[src/rtl/ui_pkg.sv]
// Shared types for the dual-axis measurement sequencer.
package ui_pkg;

    localparam int unsigned UI_NUM_AXES = 2;

    typedef logic [$clog2(UI_NUM_AXES)-1:0] ui_axis_t;

    typedef enum logic [3:0] {
        StIdle,
        StSettle,
        StConvert,
        StCap0,
        StCap1,
        StReport,
        StClrSet,
        StClrPulse,
        StClrHold
    } ui_sched_state_t;

    // One-hot mask with only the given axis set.
    function automatic logic [UI_NUM_AXES-1:0] ui_axis_onehot(input ui_axis_t axis);
        logic [UI_NUM_AXES-1:0] oh;
        oh       = '0;
        oh[axis] = 1'b1;
        return oh;
    endfunction

endpackage

[src/rtl/ui_rr_pick.sv]
// Round-robin choice of the next axis to convert: prefer the axis after the
// last-served one, fall back to the last-served axis if it is the only one enabled.
module ui_rr_pick
    import ui_pkg::*;
(
    input  logic [UI_NUM_AXES-1:0] axis_en,
    input  ui_axis_t               last_axis,
    output logic                   pick_valid,
    output ui_axis_t               pick_axis
);

    ui_axis_t other_axis;

    assign other_axis = ~last_axis;
    assign pick_valid = |axis_en;
    assign pick_axis  = axis_en[other_axis] ? other_axis : last_axis;

endmodule

[src/rtl/ui_axis_scheduler.sv]
// Shares one conversion engine between two axes and sequences the two-channel
// latch (select / enable / async clear). Clears are deferred until no conversion
// is in flight and the select is always settled before ACLEAR or ENABLE fire.
// Optional CONV_DONE watchdog: define UI_AXIS_SCHED_TIMEOUT_EN.
module ui_axis_scheduler
    import ui_pkg::*;
#(
    parameter int unsigned SETTLE_CYCLES  = 4,
    parameter int unsigned TIMEOUT_CYCLES = 1024,
    parameter int unsigned CNT_W          = 16
) (
    input  logic                   CLOCK,
    input  logic                   ACLEAR_N,
    input  logic                   RUN,
    input  logic [UI_NUM_AXES-1:0] AXIS_EN,
    input  logic [UI_NUM_AXES-1:0] CLR_REQ,
    input  logic                   CONV_DONE,
    output logic                   CONV_START,
    output logic                   LATCH_AXIS_SEL,
    output logic                   LATCH_ENABLE,
    output logic                   LATCH_ACLEAR,
    output logic [UI_NUM_AXES-1:0] SAMPLE_VALID,
    output logic                   BUSY,
    output logic                   TIMEOUT_ERR
);

    localparam logic [CNT_W-1:0] SETTLE_LAST =
        (SETTLE_CYCLES == 0) ? '0 : CNT_W'(SETTLE_CYCLES - 1);

    ui_sched_state_t        state_q, state_d;
    ui_axis_t               axis_q, axis_d;
    ui_axis_t               last_q, last_d, last_eff;
    logic [CNT_W-1:0]       settle_cnt_q, settle_cnt_d;
    logic [UI_NUM_AXES-1:0] pend_q, pend_d, pend_eff, clr_done;
    logic                   done_q;
    logic                   decide;
    logic                   pick_valid;
    ui_axis_t               pick_axis;
    logic                   tmo_fire;

    logic                   conv_start_q, conv_start_d;
    logic                   enable_q, enable_d;
    logic                   aclear_q, aclear_d;
    logic [UI_NUM_AXES-1:0] sv_q, sv_d;
    logic                   busy_q, busy_d;

    // In REPORT the axis just served already counts as last-served for the decision.
    assign last_eff = (state_q == StReport) ? axis_q : last_q;

    ui_rr_pick u_rr_pick (
        .axis_en    (AXIS_EN),
        .last_axis  (last_eff),
        .pick_valid (pick_valid),
        .pick_axis  (pick_axis)
    );

    // Next-state, target axis, settle counter and pending-clear bookkeeping.
    always_comb begin
        state_d      = state_q;
        axis_d       = axis_q;
        last_d       = last_eff;
        settle_cnt_d = settle_cnt_q;
        clr_done     = '0;
        decide       = 1'b0;
        unique case (state_q)
            StIdle:     decide = 1'b1;
            StSettle: begin
                if (settle_cnt_q == SETTLE_LAST) begin
                    state_d = StConvert;
                end else begin
                    settle_cnt_d = settle_cnt_q + 1'b1;
                end
            end
            StConvert: begin
                // A result beats a simultaneous watchdog expiry.
                if (done_q) begin
                    state_d = StCap0;
                end else if (tmo_fire) begin
                    state_d = StReport;
                end
            end
            StCap0:     state_d = StCap1;
            StCap1:     state_d = StReport;
            StReport:   decide = 1'b1;
            StClrSet:   state_d = StClrPulse;
            StClrPulse: state_d = StClrHold;
            StClrHold: begin
                clr_done = ui_axis_onehot(axis_q);
                decide   = 1'b1;
            end
            default:    state_d = StIdle;
        endcase

        pend_eff = pend_q & ~clr_done;

        if (decide) begin
            if (|pend_eff) begin
                state_d = StClrSet;
                axis_d  = pend_eff[0] ? ui_axis_t'(0) : ui_axis_t'(1);
            end else if (RUN && pick_valid) begin
                state_d      = (SETTLE_CYCLES == 0) ? StConvert : StSettle;
                axis_d       = pick_axis;
                settle_cnt_d = '0;
            end else begin
                state_d = StIdle;
            end
        end

        // A request in the same cycle its bit is retired re-arms it.
        pend_d = pend_eff | CLR_REQ;
    end

    // Output values for the coming cycle, decoded from the next state.
    always_comb begin
        conv_start_d = (state_d == StConvert) && (state_q != StConvert);
        enable_d     = (state_d == StCap0) || (state_d == StCap1);
        aclear_d     = (state_d == StClrPulse);
        sv_d         = (state_q == StCap1) ? ui_axis_onehot(axis_q) : '0;
        busy_d       = (state_d != StIdle);
    end

    // State, sequencing registers and registered outputs.
    always_ff @(posedge CLOCK or negedge ACLEAR_N) begin
        if (!ACLEAR_N) begin
            state_q      <= StIdle;
            axis_q       <= '0;
            last_q       <= ui_axis_t'(1);
            settle_cnt_q <= '0;
            pend_q       <= '0;
            done_q       <= 1'b0;
            conv_start_q <= 1'b0;
            enable_q     <= 1'b0;
            aclear_q     <= 1'b0;
            sv_q         <= '0;
            busy_q       <= 1'b0;
        end else begin
            state_q      <= state_d;
            axis_q       <= axis_d;
            last_q       <= last_d;
            settle_cnt_q <= settle_cnt_d;
            pend_q       <= pend_d;
            // Only a CONV_DONE seen in CONVERT after the start cycle is a result.
            done_q       <= CONV_DONE && (state_q == StConvert) && !conv_start_q;
            conv_start_q <= conv_start_d;
            enable_q     <= enable_d;
            aclear_q     <= aclear_d;
            sv_q         <= sv_d;
            busy_q       <= busy_d;
        end
    end

`ifdef UI_AXIS_SCHED_TIMEOUT_EN
    localparam logic [CNT_W-1:0] TMO_LAST = CNT_W'(TIMEOUT_CYCLES - 1);

    logic [CNT_W-1:0] tmo_cnt_q;
    logic             tmo_err_q;

    assign tmo_fire = (state_q == StConvert) && (tmo_cnt_q == TMO_LAST) && !done_q;

    // Watchdog: counts cycles spent in CONVERT; error flag is sticky until reset.
    always_ff @(posedge CLOCK or negedge ACLEAR_N) begin
        if (!ACLEAR_N) begin
            tmo_cnt_q <= '0;
            tmo_err_q <= 1'b0;
        end else begin
            tmo_cnt_q <= (state_q == StConvert) ? tmo_cnt_q + 1'b1 : '0;
            if (tmo_fire) begin
                tmo_err_q <= 1'b1;
            end
        end
    end

    assign TIMEOUT_ERR = tmo_err_q;
`else
    logic unused_tmo_cfg;

    assign unused_tmo_cfg = ^TIMEOUT_CYCLES;
    assign tmo_fire       = 1'b0;
    assign TIMEOUT_ERR    = 1'b0;
`endif

    assign CONV_START     = conv_start_q;
    assign LATCH_AXIS_SEL = axis_q;
    assign LATCH_ENABLE   = enable_q;
    assign LATCH_ACLEAR   = aclear_q;
    assign SAMPLE_VALID   = sv_q;
    assign BUSY           = busy_q;

endmodule

[config.mk]
export PLATFORM = asap7
export DESIGN_NAME = ui_axis_scheduler
export DESIGN_NICKNAME = d
export VERILOG_FILES = /design/src/rtl/ui_pkg.sv /design/src/rtl/ui_rr_pick.sv /design/src/rtl/ui_axis_scheduler.sv
export SDC_FILE = /design/constraint.sdc
export NUM_CORES = 1
export LEC_CHECK = 0
export BUFFER_PORTS_ARGS = -buffer_cell BUFx2_ASAP7_75t_R
export CAP_MARGIN = 5
export CORE_MARGIN = 1
export CORE_UTILIZATION = 52
export CORNER = BC
export DETAILED_ROUTE_END_ITERATION = 16
export HOLD_SLACK_MARGIN = 10.0
export PLACE_DENSITY_LB_ADDON = 0.2
export SYNTH_ARGS = -nofsm -noshare
export SYNTH_HDL_FRONTEND = slang
export SYNTH_SLANG_ARGS = --single-unit
[constraint.sdc]
# times in ps, capacitances in fF
create_clock -name CLOCK -period 460 [get_ports CLOCK]
set_input_delay 46 -clock CLOCK [delete_from_list [all_inputs] [get_ports CLOCK]]
set_output_delay 46 -clock CLOCK [all_outputs]
set_load 2 [all_outputs]
# Yosys cells after proc, flatten, opt, wreduce, memory -nomap -nowiden
# Cells that the tools add are included.
dict set report word_totals {
  register_bits 31
  input_bits 8
  wordCells 70
  output_inout_bits 8
  mem_bits_rw 0
  mem_count 0
  rom_bits 0
  latch_bits 0
}
dict set report op_classes {
  bitwise 4
  div_mod_pow 0
  reduce_logical 14
  shifts 0
  mux 23
  n_lt_le_gt_ge 3
  eq_ne 14
  multipliers 0
  n_addsub 1
}
# operator n
set ops {}
lappend ops {{$mux W16} 5}
lappend ops {{$pmux W4 S7} 1}
lappend ops {{$eq A4 B3 Y1 const B} 6}
lappend ops {{$add A16 B1 Y16 const B} 1}
lappend ops {{$eq A16 B2 Y1 const B} 1}
lappend ops {{$eq A4 B2 Y1 const B} 4}
lappend ops {{$mux W4} 3}
lappend ops {{$mux W1} 10}
lappend ops {{$logic_and A1 B1 Y1} 5}
lappend ops {{$eq A4 B1 Y1 const B} 1}
lappend ops {{$eq A4 B4 Y1 const B} 1}
lappend ops {{$logic_not A4 Y1} 1}
lappend ops {{$lt A1 B2 Y1 const B} 2}
lappend ops {{$mux W2} 2}
lappend ops {{$ne A4 B2 Y1 const B} 1}
lappend ops {{$reduce_bool A4 Y1} 1}
lappend ops {{$reduce_or A2 Y1} 2}
lappend ops {{$mux W3} 1}
lappend ops {{$reduce_or A3 Y1} 1}
lappend ops {{$and A2 B2 Y2} 1}
lappend ops {{$not A2 Y2} 1}
lappend ops {{$or A2 B2 Y2} 1}
lappend ops {{$reduce_and A2 Y1} 1}
lappend ops {{$reduce_bool A2 Y1} 1}
lappend ops {{other kinds (5)} 5}

# Depth between registers and ports, before layout
# Gate-level depths: netlist (run 1).
dict set report depth {
  ltp_word 12
  depth_mapped 7
  mapped_depth_nobuf 5
}

# By module
# A second synthesis (run 1) with hierarchy kept.
dict set report hier_totals {
  hier_cells 160
  hier_area_um2 24.028
}
# mod n_inst cells_per_inst seq_area_each_um2 area_per_inst_um2
set modules_own_cells {}
lappend modules_own_cells {ui_axis_scheduler 1 156 11.751 23.620}
lappend modules_own_cells {ui_rr_pick 1 4 0.000 0.408}

# Worst setup path after synthesis (run 1)
# Ideal clock, no wire load.
dict set report synth_timing {
  kind {register to register}
  from {register settle_cnt_q[3]}
  to {register settle_cnt_q[12]}
  stages_incl_launch_ff 6
  setup_ps 14.5
  slack_ps 248.9
  n_path_buf 0
  required_ps 445.5
  synth_period_minus_slack_ps 211.1
  arrival_time_ps 196.6
  path_cell_list {DFFASRHQNx1 -> OR5x1 -> OR3x1 -> OR4x1 -> XOR2x2 -> AND2x4}
}
dict set report synth_via {
  elab_chain_cells 6
  word_cells_on_any_way 7
  classes_between {add/sub: 1; eq/ne: 1; mux: 5}
}
# element line_no
set synth_lines {}
lappend synth_lines {{start: declaration} ui_axis_scheduler.sv:33} ;# logic [CNT_W-1:0] settle_cnt_q, settle_cnt_d;
lappend synth_lines {{start signal: assignment} ui_axis_scheduler.sv:140} ;# settle_cnt_q <= settle_cnt_d;
lappend synth_lines {{$add A16 B1 Y16 or $eq A16 B2 Y1 (tied branches)} {ui_axis_scheduler.sv:71, ui_axis_scheduler.sv:68}}
lappend synth_lines {{$mux W16 (*)} ui_axis_scheduler.sv:68} ;# if (settle_cnt_q == SETTLE_LAST) begin
lappend synth_lines {{$mux W16 (*)} ui_axis_scheduler.sv:65} ;# unique case (state_q)
lappend synth_lines {{$mux W16} ui_axis_scheduler.sv:100} ;# end else if (RUN && pick_valid) begin
lappend synth_lines {{$mux W16} ui_axis_scheduler.sv:97} ;# if (|pend_eff) begin
lappend synth_lines {{$mux W16 (*)} ui_axis_scheduler.sv:96} ;# if (decide) begin
lappend synth_lines {{net settle_cnt_d[12]} ui_axis_scheduler.sv:33}
# The timed path passes the listed nets; every way through them passes the cells marked *.
# A chain may end at the register's enable or synchronous reset.

# Final worst setup path (run 1)
dict set report layout_timing {
  from {register state_q[0]}
  to {register settle_cnt_q[3]}
}
dict set report layout_via {
  elab_chain_cells 7
  word_cells_on_any_way 14
  classes_between {eq/ne: 3; mux: 6; bitwise: 2; reduce/logical: 3}
}
# element line_no
set layout_lines {}
lappend layout_lines {{start: declaration} ui_axis_scheduler.sv:30} ;# ui_sched_state_t state_q, state_d;
lappend layout_lines {{start signal: assignment} ui_axis_scheduler.sv:125} ;# state_q <= StIdle;
lappend layout_lines {{start signal: assignment} ui_axis_scheduler.sv:137} ;# state_q <= state_d;
lappend layout_lines {{$eq A4 B4 Y1} ui_axis_scheduler.sv:65}
lappend layout_lines {{$mux W2} ui_axis_scheduler.sv:65}
lappend layout_lines {{$not A2 Y2} ui_axis_scheduler.sv:94} ;# pend_eff = pend_q & ~clr_done;
lappend layout_lines {{$and A2 B2 Y2} ui_axis_scheduler.sv:94}
lappend layout_lines {{$reduce_or A2 Y1} ui_axis_scheduler.sv:97}
lappend layout_lines {{$mux W16} ui_axis_scheduler.sv:97}
lappend layout_lines {{$mux W16 (*)} ui_axis_scheduler.sv:96}
lappend layout_lines {{net settle_cnt_d[3]} ui_axis_scheduler.sv:33}
# Marked as above.

==> impl_metrics.sql, run 1 <==
INSERT INTO impl_metrics (metric_group, metric, value, unit) VALUES
('outcome', 'status', 'complete, no violations', ''),
('clock_tree', 'tritoncts', 'done', ''),
('cells_and_area', 'insertedDiodeCount', '0', ''),
('sta', 'setup_tns', '0', 'ps'),
('sta', 'hold_ws', '18.2', 'ps'),
('global_route', 'first_pass_grt_wire_length', '673', 'um'),
('placement', 'placement.cell_area', '27.8', 'um^2'),
('sta', 'max_transition_viols_final', '0', ''),
('cells_and_area', 'filler_cell_count', '243', ''),
('sta', 'slew_headroom', '69.0', '%'),
('cells_and_area', 'drive_gt1_share', '27.0', '%'),
('clock_tree', 'clock_tree_root_buffer_cell', 'BUFx2_ASAP7_75t_R', ''),
('routing', 'wl', '406', 'um'),
('sta', 'worst_slew_pin_slew', '99.2', 'ps'),
('floorplanning', 'die_h', '8.89', 'um'),
('routing', 'drt-wirelength-per-cell', '1.56', 'um'),
('floorplanning', 'core_area', '46.3', 'um^2'),
('global_route', 'grtUsageTotal', '6.79', '%'),
('placement', 'io_buffers', '14', ''),
('cells_and_area', 'layout.cells.most_common_list', 'DFFASRHQNx1_ASAP7_75t_R (31), TIEHIx1_ASAP7_75t_R (31), BUFx2_ASAP7_75t_R (19), INVx1_ASAP7_75t_R (15), AND3x1_ASAP7_75t_R (11)', ''),
('worst_setup_path', 'worst-setup-path-type', 'flip-flop to flip-flop', ''),
('clock_tree', 'clkLatencyLatePin', '37', 'ps'),
('floorplanning', 'io_pins', '16', ''),
('sta', 'finalWorstPathRequiredPeriod', '236', 'ps'),
('placement', 'post-place-cells', '253', ''),
('global_route', 'grt_overflow', '0', ''),
('clock_tree', 'numCtsBuffers', '5', ''),
('clock_tree', 'cts-hold-fix-buffers', '0', ''),
('routing', 'via_per_inst', '6.31', ''),
('pwr', 'seq_power_share', '35.8', '%'),
('pwr', 'power_per_cell_area', '14600', 'mW/mm^2'),
('clock_tree', 'postCtsSetupBuffers', '0', ''),
('cells_and_area', 'seqCellArea', '11.8', 'um^2'),
('floorplanning', 'start_util', '53.3', '%'),
('yosys', 'synthCells', '165', ''),
('sta', 'finalSetupViolCount', '0', ''),
('cells_and_area', 'nNetsFinal', '218', ''),
('yosys', 'yosysWarningCount', '1', ''),
('worst_setup_path', 'cp_cell_sequence', 'INVx1 -> OR3x1 -> AO21x1 -> OR3x2 -> AND2x4', ''),
('routing', 'drtAntennaViolNets', '0', ''),
('floorplanning', 'row_count', '25', ''),
('floorplanning', 'design.die.area', '78.9', 'um^2'),
('yosys', 'area_of_the_mapped_netlist', '24.7', 'um^2'),
('clock_tree', 'htree_levels', '2', ''),
('sta', 'final-hold-violation-count', '0', ''),
('worst_setup_path', 'cp_top_family', 'simple AND/OR/NAND/NOR gates', ''),
('clock_tree', 'clkSlewWorstSetupHoldPaths', '23', 'ps'),
('sta', 'final.setup_skew', '3.10', 'ps'),
('global_route', 'grt_start_max_net_pins', '32', ''),
('pwr', 'p_leak', '0.0137', 'uW'),
('cells_and_area', 'layout.cell_area.non_filler', '28.9', 'um^2'),
('sta', 'unrepaired_setup_endpoints_after_global_routing', 'false', ''),
('pwr', 'vdd_ir_drop_max', '0.00281', 'V'),
('placement', 'place_ws', '231', 'ps'),
('worst_setup_path', 'crit_path_max_fanout', '16', ''),
('global_route', 'first_global_vias', '1501', ''),
('routing', 'route.detailed.drc', '0', ''),
('pwr', 'power.share.switching', '37.8', '%'),
('clock_tree', 'clkSinkCount', '31', ''),
('routing', 'detail_route.iter0.violations', '24', ''),
('pwr', 'comb_power_share', '42.0', '%'),
('worst_setup_path', 'cp-start-kind', 'flip-flop', ''),
('worst_setup_path', 'worstSetupEndpointType', 'flip-flop', ''),
('routing', 'vias', '1648', ''),
('yosys', 'yosys_register_bits', '31', ''),
('routing', 'detailedRoute.firstPassIterationCount', '3', ''),
('yosys', 'postSynthAreaPerCell', '0.149', 'um^2'),
('sta', 'post-route-period-util', '51.4', '%'),
('placement', 'finalWeightedCongestion', '0.495', ''),
('sta', 'max_freq', '4.23', 'GHz'),
('pwr', 'p_switching', '160', 'uW');
## logic make-up after synthesis
| family | synth area share [%] |
|---|---|
| AND/OR/NAND/NOR | 32.1 |
| AO/OA/AOI/OAI | 11.2 |
| other | 0.355 |
| flip-flops | 47.7 |
| XOR/XNOR | 2.60 |
| buffers and inverters | 6.15 |
## power by group through the flow
| stage | clock network [uW] | logic, uW | registers (uW) |
|---|---|---|---|
| 6_report | 93.9 | 177 | 151 |
| 2_1_floorplan | 0 | 173 | 137 |
| 3_3_place_gp | 0 | 175 | 153 |
| 4_1_cts | 94.5 | 177 | 151 |
| 5_1_grt | 97.7 | 185 | 153 |
| 3_5_place_dp | 0 | 176 | 154 |
## final timing paths
kind	start	endpoint	cells past startpoint
setup / recovery	state_q[0]	settle_cnt_q[3]	5
hold / removal	CONV_DONE	done_q	2
setup reg to reg	state_q[0]	settle_cnt_q[3]	5
hold reg to reg	CONV_START	done_q	1
max in group asynchronous	ACLEAR_N	last_q	1
min in group asynchronous	ACLEAR_N	SAMPLE_VALID[0]	1
## stage by stage
step / total power [uW] / util [%]
final: 422 / 62.5
after global placement: 328 / 60.2
after CTS: 423 / 62.5
after global routing: 436 / 62.5
after floorplan: 310 / -
after detailed placement: 330 / 60.2
## final cells by class
type	instances	share of cell area, %
sequential	31	40.6
multi-input combinational	107	39.1
tap	50	5.04
tie	32	4.84
clock buffer	8	3.68
timing repair buffer	14	3.53
inverter	19	3.18
## Yosys cell counts (3+ instances only)
master | count | share of area [%]
OA211x2_ASAP7_75t_R | 3 | 1.4
DFFASRHQNx1_ASAP7_75t_R | 31 | 48
OAI21x1_ASAP7_75t_R | 6 | 2.8
AND2x4_ASAP7_75t_R | 4 | 2.4
OR2x2_ASAP7_75t_R | 5 | 1.8
OR4x1_ASAP7_75t_R | 8 | 3.3
AND3x2_ASAP7_75t_R | 6 | 2.5
AOI21x1_ASAP7_75t_R | 3 | 1.4
AND5x1_ASAP7_75t_R | 3 | 1.4
AND4x1_ASAP7_75t_R | 9 | 3.7
AND2x2_ASAP7_75t_R | 6 | 2.1
BUFx2_ASAP7_75t_R | 3 | 0.89
AO21x1_ASAP7_75t_R | 5 | 1.8
INVx1_ASAP7_75t_R | 15 | 2.7
AND3x1_ASAP7_75t_R | 11 | 3.9
XOR2x2_ASAP7_75t_R | 4 | 2.6
OR3x1_ASAP7_75t_R | 10 | 3.5
NAND2x1_ASAP7_75t_R | 10 | 3.5
OR5x1_ASAP7_75t_R | 3 | 1.4
## state kept, by name, indices dropped and copies added (netlist names)
signal	flops
SAMPLE_VALID	2
LATCH_ENABLE	1
CONV_START	1
settle_cnt_q	16
LATCH_AXIS_SEL	1
BUSY	1
state_q	4
pend_q	2
done_q	1
LATCH_ACLEAR	1
last_q	1
## routing by layer
metal | wire (um) | track usage, % | vias to the layer above
M3 | 202 | 13.1 | 80
M5 | 12 | 2.33 | 0
M4 | 32 | 2.33 | 16
M7 | 0 | 0 | -
M2 | 159 | 15.6 | 910
M1 | - | - | 642
M6 | 0 | 0 | 0
Note: power is estimated with default switching activity, not from simulation.
==> inputs of run 2 (changes only) <==
==> constraint.sdc (replaced) <==
# times in ps, capacitances in fF
create_clock -name CLOCK -period 217 [get_ports CLOCK]
set_input_delay 21.7 -clock CLOCK [delete_from_list [all_inputs] [get_ports CLOCK]]
set_output_delay 21.7 -clock CLOCK [all_outputs]
set_load 2 [all_outputs]
==> impl_metrics.sql, run 2 (synthesis gave the netlist of run 1 again) <==
INSERT INTO impl_metrics (metric_group, metric, value, unit) VALUES
('outcome', 'status', 'complete, no violations', ''),
('global_route', 'first_global_vias', '1645', ''),
('floorplanning', 'start_util', '53.3', '%'),
('clock_tree', 'clock_tree_root_buffer_cell', 'BUFx2_ASAP7_75t_R', ''),
('placement', 'finalWeightedCongestion', '0.523', ''),
('pwr', 'power_per_cell_area', '30000', 'mW/mm^2'),
('job', 'max-cap-violations', '0', ''),
('sta', 'worst_slew_pin_slew', '100', 'ps'),
('routing', 'route.detailed.drc', '0', ''),
('worst_setup_path', 'worstSetupEndpointType', 'flip-flop', ''),
('sta', 'finalSetupViolCount', '0', ''),
('routing', 'm4RoutedLength', '38', 'um'),
('sta', 'final-hold-violation-count', '0', ''),
('worst_setup_path', 'crit_path_max_fanout', '5', ''),
('global_route', 'first_pass_grt_wire_length', '702', 'um'),
('cells_and_area', 'layout.cells.most_common_list', 'DFFASRHQNx1_ASAP7_75t_R (31), TIEHIx1_ASAP7_75t_R (31), BUFx2_ASAP7_75t_R (28), INVx1_ASAP7_75t_R (15), BUFx3_ASAP7_75t_R (15)', ''),
('sta', 'max_freq', '4.68', 'GHz'),
('routing', 'vias', '1768', ''),
('worst_setup_path', 'crit-reg2reg-capture', 'settle_cnt_q[12]', ''),
('clock_tree', 'numCtsBuffers', '5', ''),
('floorplanning', 'io_pins', '16', ''),
('cells_and_area', 'syn2layout_area_growth', '25.0', '%'),
('cells_and_area', 'nNetsFinal', '243', ''),
('cells_and_area', 'layout.cell_area.non_filler', '30.8', 'um^2'),
('placement', 'io_buffers', '14', ''),
('cells_and_area', 'filler_cell_count', '247', ''),
('clock_tree', 'max-clock-path-buffers', '2', ''),
('sta', 'finalWorstPathRequiredPeriod', '214', 'ps'),
('clock_tree', 'postCtsResizedCells', '0', ''),
('global_route', 'grt_overflow', '0', ''),
('worst_setup_path', 'worst-endpoint-required', '242', 'ps'),
('floorplanning', 'design.die.area', '78.9', 'um^2'),
('floorplanning', 'die_h', '8.89', 'um'),
('hold_path', 'worstHoldStart', 'RUN', ''),
('routing', 'detail_route.iter0.violations', '34', ''),
('worst_setup_path', 'worst-setup-path-type', 'flip-flop to flip-flop', ''),
('worst_setup_path', 'arrival', '238', 'ps'),
('routing', 'via_per_inst', '6.18', ''),
('sta', 'unrepaired_setup_endpoints_after_global_routing', 'false', ''),
('hold_path', 'min_to', 'LATCH_AXIS_SEL', ''),
('routing', 'drt-wirelength-per-cell', '1.47', 'um'),
('cells_and_area', 'largest_registers', 'settle_cnt_q (16), state_q (4)', ''),
('worst_setup_path', 'r2r_slack', '3', 'ps'),
('cells_and_area', 'largest_register_ff_count', '16', ''),
('routing', 'wl', '421', 'um'),
('cells_and_area', 'insertedDiodeCount', '0', ''),
('sta', 'slew_headroom', '68.7', '%'),
('hold_path', 'min_path_cells', '4', ''),
('cells_and_area', 'drive_gt1_share', '34.7', '%'),
('hold_path', 'min_path_type', 'input pin to flip-flop', ''),
('clock_tree', 'clkLatencyLatePin', '37', 'ps'),
('placement', 'dp_hpwl', '320', 'um'),
('clock_tree', 'htree_levels', '2', ''),
('routing', 'm2_length', '158', 'um'),
('clock_tree', 'clkSlewWorstSetupHoldPaths', '22', 'ps'),
('placement', 'placement.cell_area', '29.2', 'um^2'),
('sta', 'setup_tns', '0', 'ps'),
('pwr', 'vdd_ir_drop_max', '0.00646', 'V'),
('cells_and_area', 'registers.top_by_ff_count', 'settle_cnt_q', ''),
('sta', 'max_transition_viols_final', '0', ''),
('routing', 'drtAntennaViolNets', '0', ''),
('clock_tree', 'tritoncts', 'done', ''),
('floorplanning', 'row_count', '25', ''),
('worst_setup_path', 'rr_worst_depth', '5', ''),
('floorplanning', 'floorplan.die.width', '8.89', 'um'),
('clock_tree', 'clkSinkCount', '31', ''),
('worst_setup_path', 'timing.rr.start', 'settle_cnt_q[4]', ''),
('sta', 'final.setup_skew', '3.30', 'ps'),
('pwr', 'p_leak', '0.0156', 'uW'),
('floorplanning', 'core_area', '46.3', 'um^2'),
('routing', 'detailedRoute.firstPassIterationCount', '4', ''),
('global_route', 'grtUsageTotal', '6.95', '%'),
('routing', 'wl_m3', '214', 'um'),
('global_route', 'grt_start_max_net_pins', '32', ''),
('sta', 'post-route-period-util', '98.4', '%'),
('worst_setup_path', 'cp-start-kind', 'flip-flop', '');
==> run 2: cell type report <==
cell class	instances	area (um^2)	area share, %
tie	32	1.40	4.54
timing repair buffer	39	3.13	10.2
multi-input combinational	107	11.3	36.7
inverter	19	0.919	2.98
clock buffer	7	0.773	2.51
tap	50	1.46	4.73
sequential	31	11.8	38.1
clock inverter	1	0.0729	0.237
==> run 2: power by group <==
| group | total (uW) | switching, uW | leakage, uW | internal [uW] |
|---|---|---|---|---|
| Sequential | 290 | 45.2 | 0.00336 | 245 |
| Combinational | 475 | 235 | 0.0116 | 240 |
| Clock | 159 | 74.3 | 0.000647 | 84.9 |
| Total | 924 | 355 | 0.0156 | 570 |
==> run 2: timing repair <==
| action | in CTS | in global routing |
|---|---|---|
| setup buffers | 0 | 1 |
| hold endpoints to repair | 34 | 4 |
| setup endpoints to repair | 0 | 1 |
| hold buffers | 8 | 1 |
==> run 2: routing by layer <==
layer	share of wire (%)	vias up	GRT usage (%)
M4	9.0	13	2.80
M2	38	985	14.8
M5	2.1	0	1.83
M3	51	78	14.4
M1	-	692	-
M7	0	-	0
M6	0	0	0
==> run 2: critical path, cell delays in order (launching register included) <==
cell	delay [ps]
DFFASRHQNx1_ASAP7_75t_R	45
OR5x1_ASAP7_75t_R	44
OR3x1_ASAP7_75t_R	32
OR4x1_ASAP7_75t_R	36
XOR2x2_ASAP7_75t_R	28
AND2x4_ASAP7_75t_R	13
==> run 2: worst max path at each step <==
stage,from,endpoint,slack (ps)
finish,settle_cnt_q[4],settle_cnt_q[12],3
global route,settle_cnt_q[4],settle_cnt_q[12],0.7
CTS,settle_cnt_q[4],settle_cnt_q[12],5
detailed placement,settle_cnt_q[4],settle_cnt_q[12],9
global placement,settle_cnt_q[3],settle_cnt_q[12],11
floorplan,settle_cnt_q[3],settle_cnt_q[12],6
==> run 2: stage by stage <==
step | total power [uW] | cells | util, % | setup WS, ps | hold slack (ps)
after floorplan | 658 | 195 | - | 5.91 | -4.09
after global placement | 747 | 268 | 63.0 | 10.9 | 35.9
after detailed placement | 752 | 268 | 63.0 | 9.00 | 35.9
after CTS | 913 | 284 | 66.1 | 5.03 | 10.7
after global routing | 954 | 286 | 66.6 | 0.746 | 12.1
final | 924 | 286 | 66.6 | 3.44 | 12.5
==> inputs of run 3 (changes only) <==
==> constraint.sdc (replaced) <==
# times in ps, capacitances in fF
create_clock -name CLOCK -period 190 [get_ports CLOCK]
set_input_delay 19 -clock CLOCK [delete_from_list [all_inputs] [get_ports CLOCK]]
set_output_delay 19 -clock CLOCK [all_outputs]
set_load 2 [all_outputs]
==> impl_metrics.sql, run 3 (synthesis gave the netlist of run 1 again) <==
INSERT INTO impl_metrics (metric_group, metric, value, unit) VALUES
('outcome', 'status', 'complete, but fails checks', ''),
('outcome', 'failed_checks', 'setup timing', ''),
('sta', 'final-hold-violation-count', '0', ''),
('clock_tree', 'max-clock-path-buffers', '2', ''),
('clock_tree', 'tritoncts', 'done', ''),
('routing', 'detail_route.iter0.violations', '44', ''),
('floorplanning', 'io_pins', '16', ''),
('cells_and_area', 'largest_registers', 'settle_cnt_q (16), state_q (4)', ''),
('clock_tree', 'htree_levels', '2', ''),
('cells_and_area', 'multiInputGateArea', '11.7', 'um^2'),
('cells_and_area', 'registers.top_by_ff_count', 'settle_cnt_q', ''),
('cells_and_area', 'layout.cells.most_common', 'BUFx3_ASAP7_75t_R', ''),
('sta', 'max_freq', '5.03', 'GHz'),
('sta', 'finalWorstPathRequiredPeriod', '199', 'ps'),
('pwr', 'power.share.switching', '37.3', '%'),
('routing', 'vias', '2027', ''),
('cells_and_area', 'nNetsFinal', '279', ''),
('global_route', 'grtUsageTotal', '8.69', '%'),
('global_route', 'grt_overflow', '0', ''),
('global_route', 'first_pass_grt_wire_length', '865', 'um'),
('global_route', 'grt_start_max_net_pins', '22', ''),
('pwr', 'comb_power_share', '59.2', '%'),
('floorplanning', 'start_util', '53.3', '%'),
('clock_tree', 'clkLatencyLatePin', '38', 'ps'),
('sta', 'setup_tns', '-46.2', 'ps'),
('sta', 'post-route-period-util', '105', '%'),
('placement', 'io_buffers', '14', ''),
('routing', 'drt-wirelength-per-cell', '1.65', 'um'),
('placement', 'dp_hpwl', '353', 'um'),
('sta', 'setup_slack', '-8.64', 'ps'),
('job', 'max-cap-violations', '0', ''),
('worst_setup_path', 'crit_path_end', 'settle_cnt_q[12]', ''),
('cells_and_area', 'layout.cells.non_filler', '322', ''),
('worst_setup_path', 'worst-endpoint-required', '215', 'ps'),
('worst_setup_path', 'crit_path_max_fanout', '3', ''),
('pwr', 'p_switching', '459', 'uW'),
('sta', 'max_transition_viols_final', '0', ''),
('sta', 'finalSetupViolCount', '12', ''),
('worst_setup_path', 'worstSetupEndpointType', 'flip-flop', ''),
('routing', 'wl', '532', 'um'),
('placement', 'finalWeightedCongestion', '0.521', ''),
('routing', 'drtAntennaViolNets', '0', ''),
('cells_and_area', 'largest_register_ff_count', '16', ''),
('cells_and_area', 'seqCellArea', '11.8', 'um^2'),
('cells_and_area', 'drive_gt1_share', '45.6', '%'),
('cells_and_area', 'insertedDiodeCount', '0', ''),
('worst_setup_path', 'cp-start-kind', 'flip-flop', ''),
('pwr', 'power_report.internal_total', '771', 'uW'),
('pwr', 'total_power', '1230', 'uW'),
('clock_tree', 'clock_tree_root_buffer_cell', 'BUFx2_ASAP7_75t_R', ''),
('pwr', 'power_per_cell_area', '35700', 'mW/mm^2'),
('worst_setup_path', 'arrival', '224', 'ps'),
('worst_setup_path', 'crit-reg2reg-capture', 'settle_cnt_q[12]', ''),
('routing', 'detailedRoute.firstPassIterationCount', '3', ''),
('floorplanning', 'row_count', '25', ''),
('pwr', 'p_leak', '0.0202', 'uW'),
('floorplanning', 'die_h', '8.89', 'um'),
('routing', 'route.detailed.drc', '0', ''),
('floorplanning', 'core_area', '46.3', 'um^2'),
('clock_tree', 'clkSinkCount', '31', ''),
('cells_and_area', 'layout.cells.most_common_list', 'BUFx3_ASAP7_75t_R (44), DFFASRHQNx1_ASAP7_75t_R (31), TIEHIx1_ASAP7_75t_R (31), BUFx2_ASAP7_75t_R (31), INVx1_ASAP7_75t_R (15)', ''),
('routing', 'via_per_inst', '6.30', ''),
('sta', 'unrepaired_setup_endpoints_after_global_routing', 'true', ''),
('clock_tree', 'clkSlewWorstSetupHoldPaths', '22', 'ps'),
('cells_and_area', 'filler_cell_count', '255', ''),
('sta', 'final.setup_skew', '3.80', 'ps'),
('global_route', 'first_global_vias', '1901', ''),
('cells_and_area', 'layout.core_utilization', '74.4', '%'),
('floorplanning', 'design.die.area', '78.9', 'um^2'),
('hold_path', 'min_path_type', 'input pin to flip-flop', ''),
('cells_and_area', 'syn2layout_area_growth', '39.7', '%'),
('worst_setup_path', 'critical_path.startpoint', 'settle_cnt_q[3]', ''),
('sta', 'worst_slew_pin_slew', '67.7', 'ps'),
('pwr', 'vdd_ir_drop_max', '0.00779', 'V'),
('worst_setup_path', 'rr_worst_depth', '5', ''),
('sta', 'slew_headroom', '78.8', '%'),
('worst_setup_path', 'r2r_slack', '-9', 'ps'),
('worst_setup_path', 'timing.rr.start', 'settle_cnt_q[3]', ''),
('clock_tree', 'numCtsBuffers', '5', ''),
('placement', 'post-place-cells', '281', ''),
('floorplanning', 'floorplan.die.width', '8.89', 'um'),
('worst_setup_path', 'worst-setup-path-type', 'flip-flop to flip-flop', ''),
('pwr', 'seq_power_share', '25.6', '%'),
('pwr', 'power.clock.fraction', '15.2', '%');
## run 3: how the worst min path moves through the flow
stage,start,to,slack (ps),cells past startpoint
final,AXIS_EN[1],LATCH_AXIS_SEL,11,4
after detailed placement,CONV_DONE,done_q,33,2
after floorplan,ACLEAR_N,last_q,-7,0
after global placement,CONV_DONE,done_q,33,2
after CTS,AXIS_EN[1],LATCH_AXIS_SEL,11,4
after global routing,AXIS_EN[1],LATCH_AXIS_SEL,10,4
## run 3: critical path, cell delays in order (launching register included)
cell and delay, ps:
DFFASRHQNx1_ASAP7_75t_R 46, OR5x1_ASAP7_75t_R 40, OR3x1_ASAP7_75t_R 27, OR4x1_ASAP7_75t_R 32
XOR2x2_ASAP7_75t_R 28, AND2x4_ASAP7_75t_R 13
## run 3: per-layer routing
metal	track usage (%)	routed length (um)	part of all wire, %	vias to the layer above
M7	0	0	0	-
M3	18.7	282	53	105
M2	18.1	185	35	1136
M1	-	-	-	766
M5	2.49	15	2.8	0
M4	2.75	49	9.2	20
M6	0	0	0	0
## run 3: what timing repair did
action,in CTS,in global routing
gates cloned,1,0
endpoints found under the hold margin,34,0
pin swaps,11,15
gates resized for setup,4,6
endpoints found under the setup margin,18,17
hold buffers,12,0
setup buffers,7,13
## run 3: stage by stage
| stage | setup slack (ps) | area, um^2 | hold slack, ps |
|---|---|---|---|
| 6_report | -8.64 | 34.4 | 11.4 |
| 5_1_grt | -12.3 | 34.4 | 10.4 |
| 4_1_cts | -9.41 | 33.1 | 10.7 |
| 3_5_place_dp | -9.21 | 30.5 | 33.4 |
| 3_3_place_gp | -6.45 | 30.5 | 33.1 |
| 2_1_floorplan | -16.7 | 26.0 | -6.79 |
## run 3: layout make-up
type,count,area share [%]
multi-input combinational,108,34.1
tie,32,4.06
sequential,31,34.1
tap,50,4.23
timing repair buffer,74,18.4
clock inverter,1,0.212
clock buffer,7,2.24
inverter,19,2.67
## run 3: power by group through the flow
stage          combinational, uW  sequential [uW]  clock (uW)
2_1_floorplan                420              331           0
3_3_place_gp                 604              321           0
3_5_place_dp                 612              323           0
4_1_cts                      657              314         186
5_1_grt                      755              318         194
6_report                     728              315         187
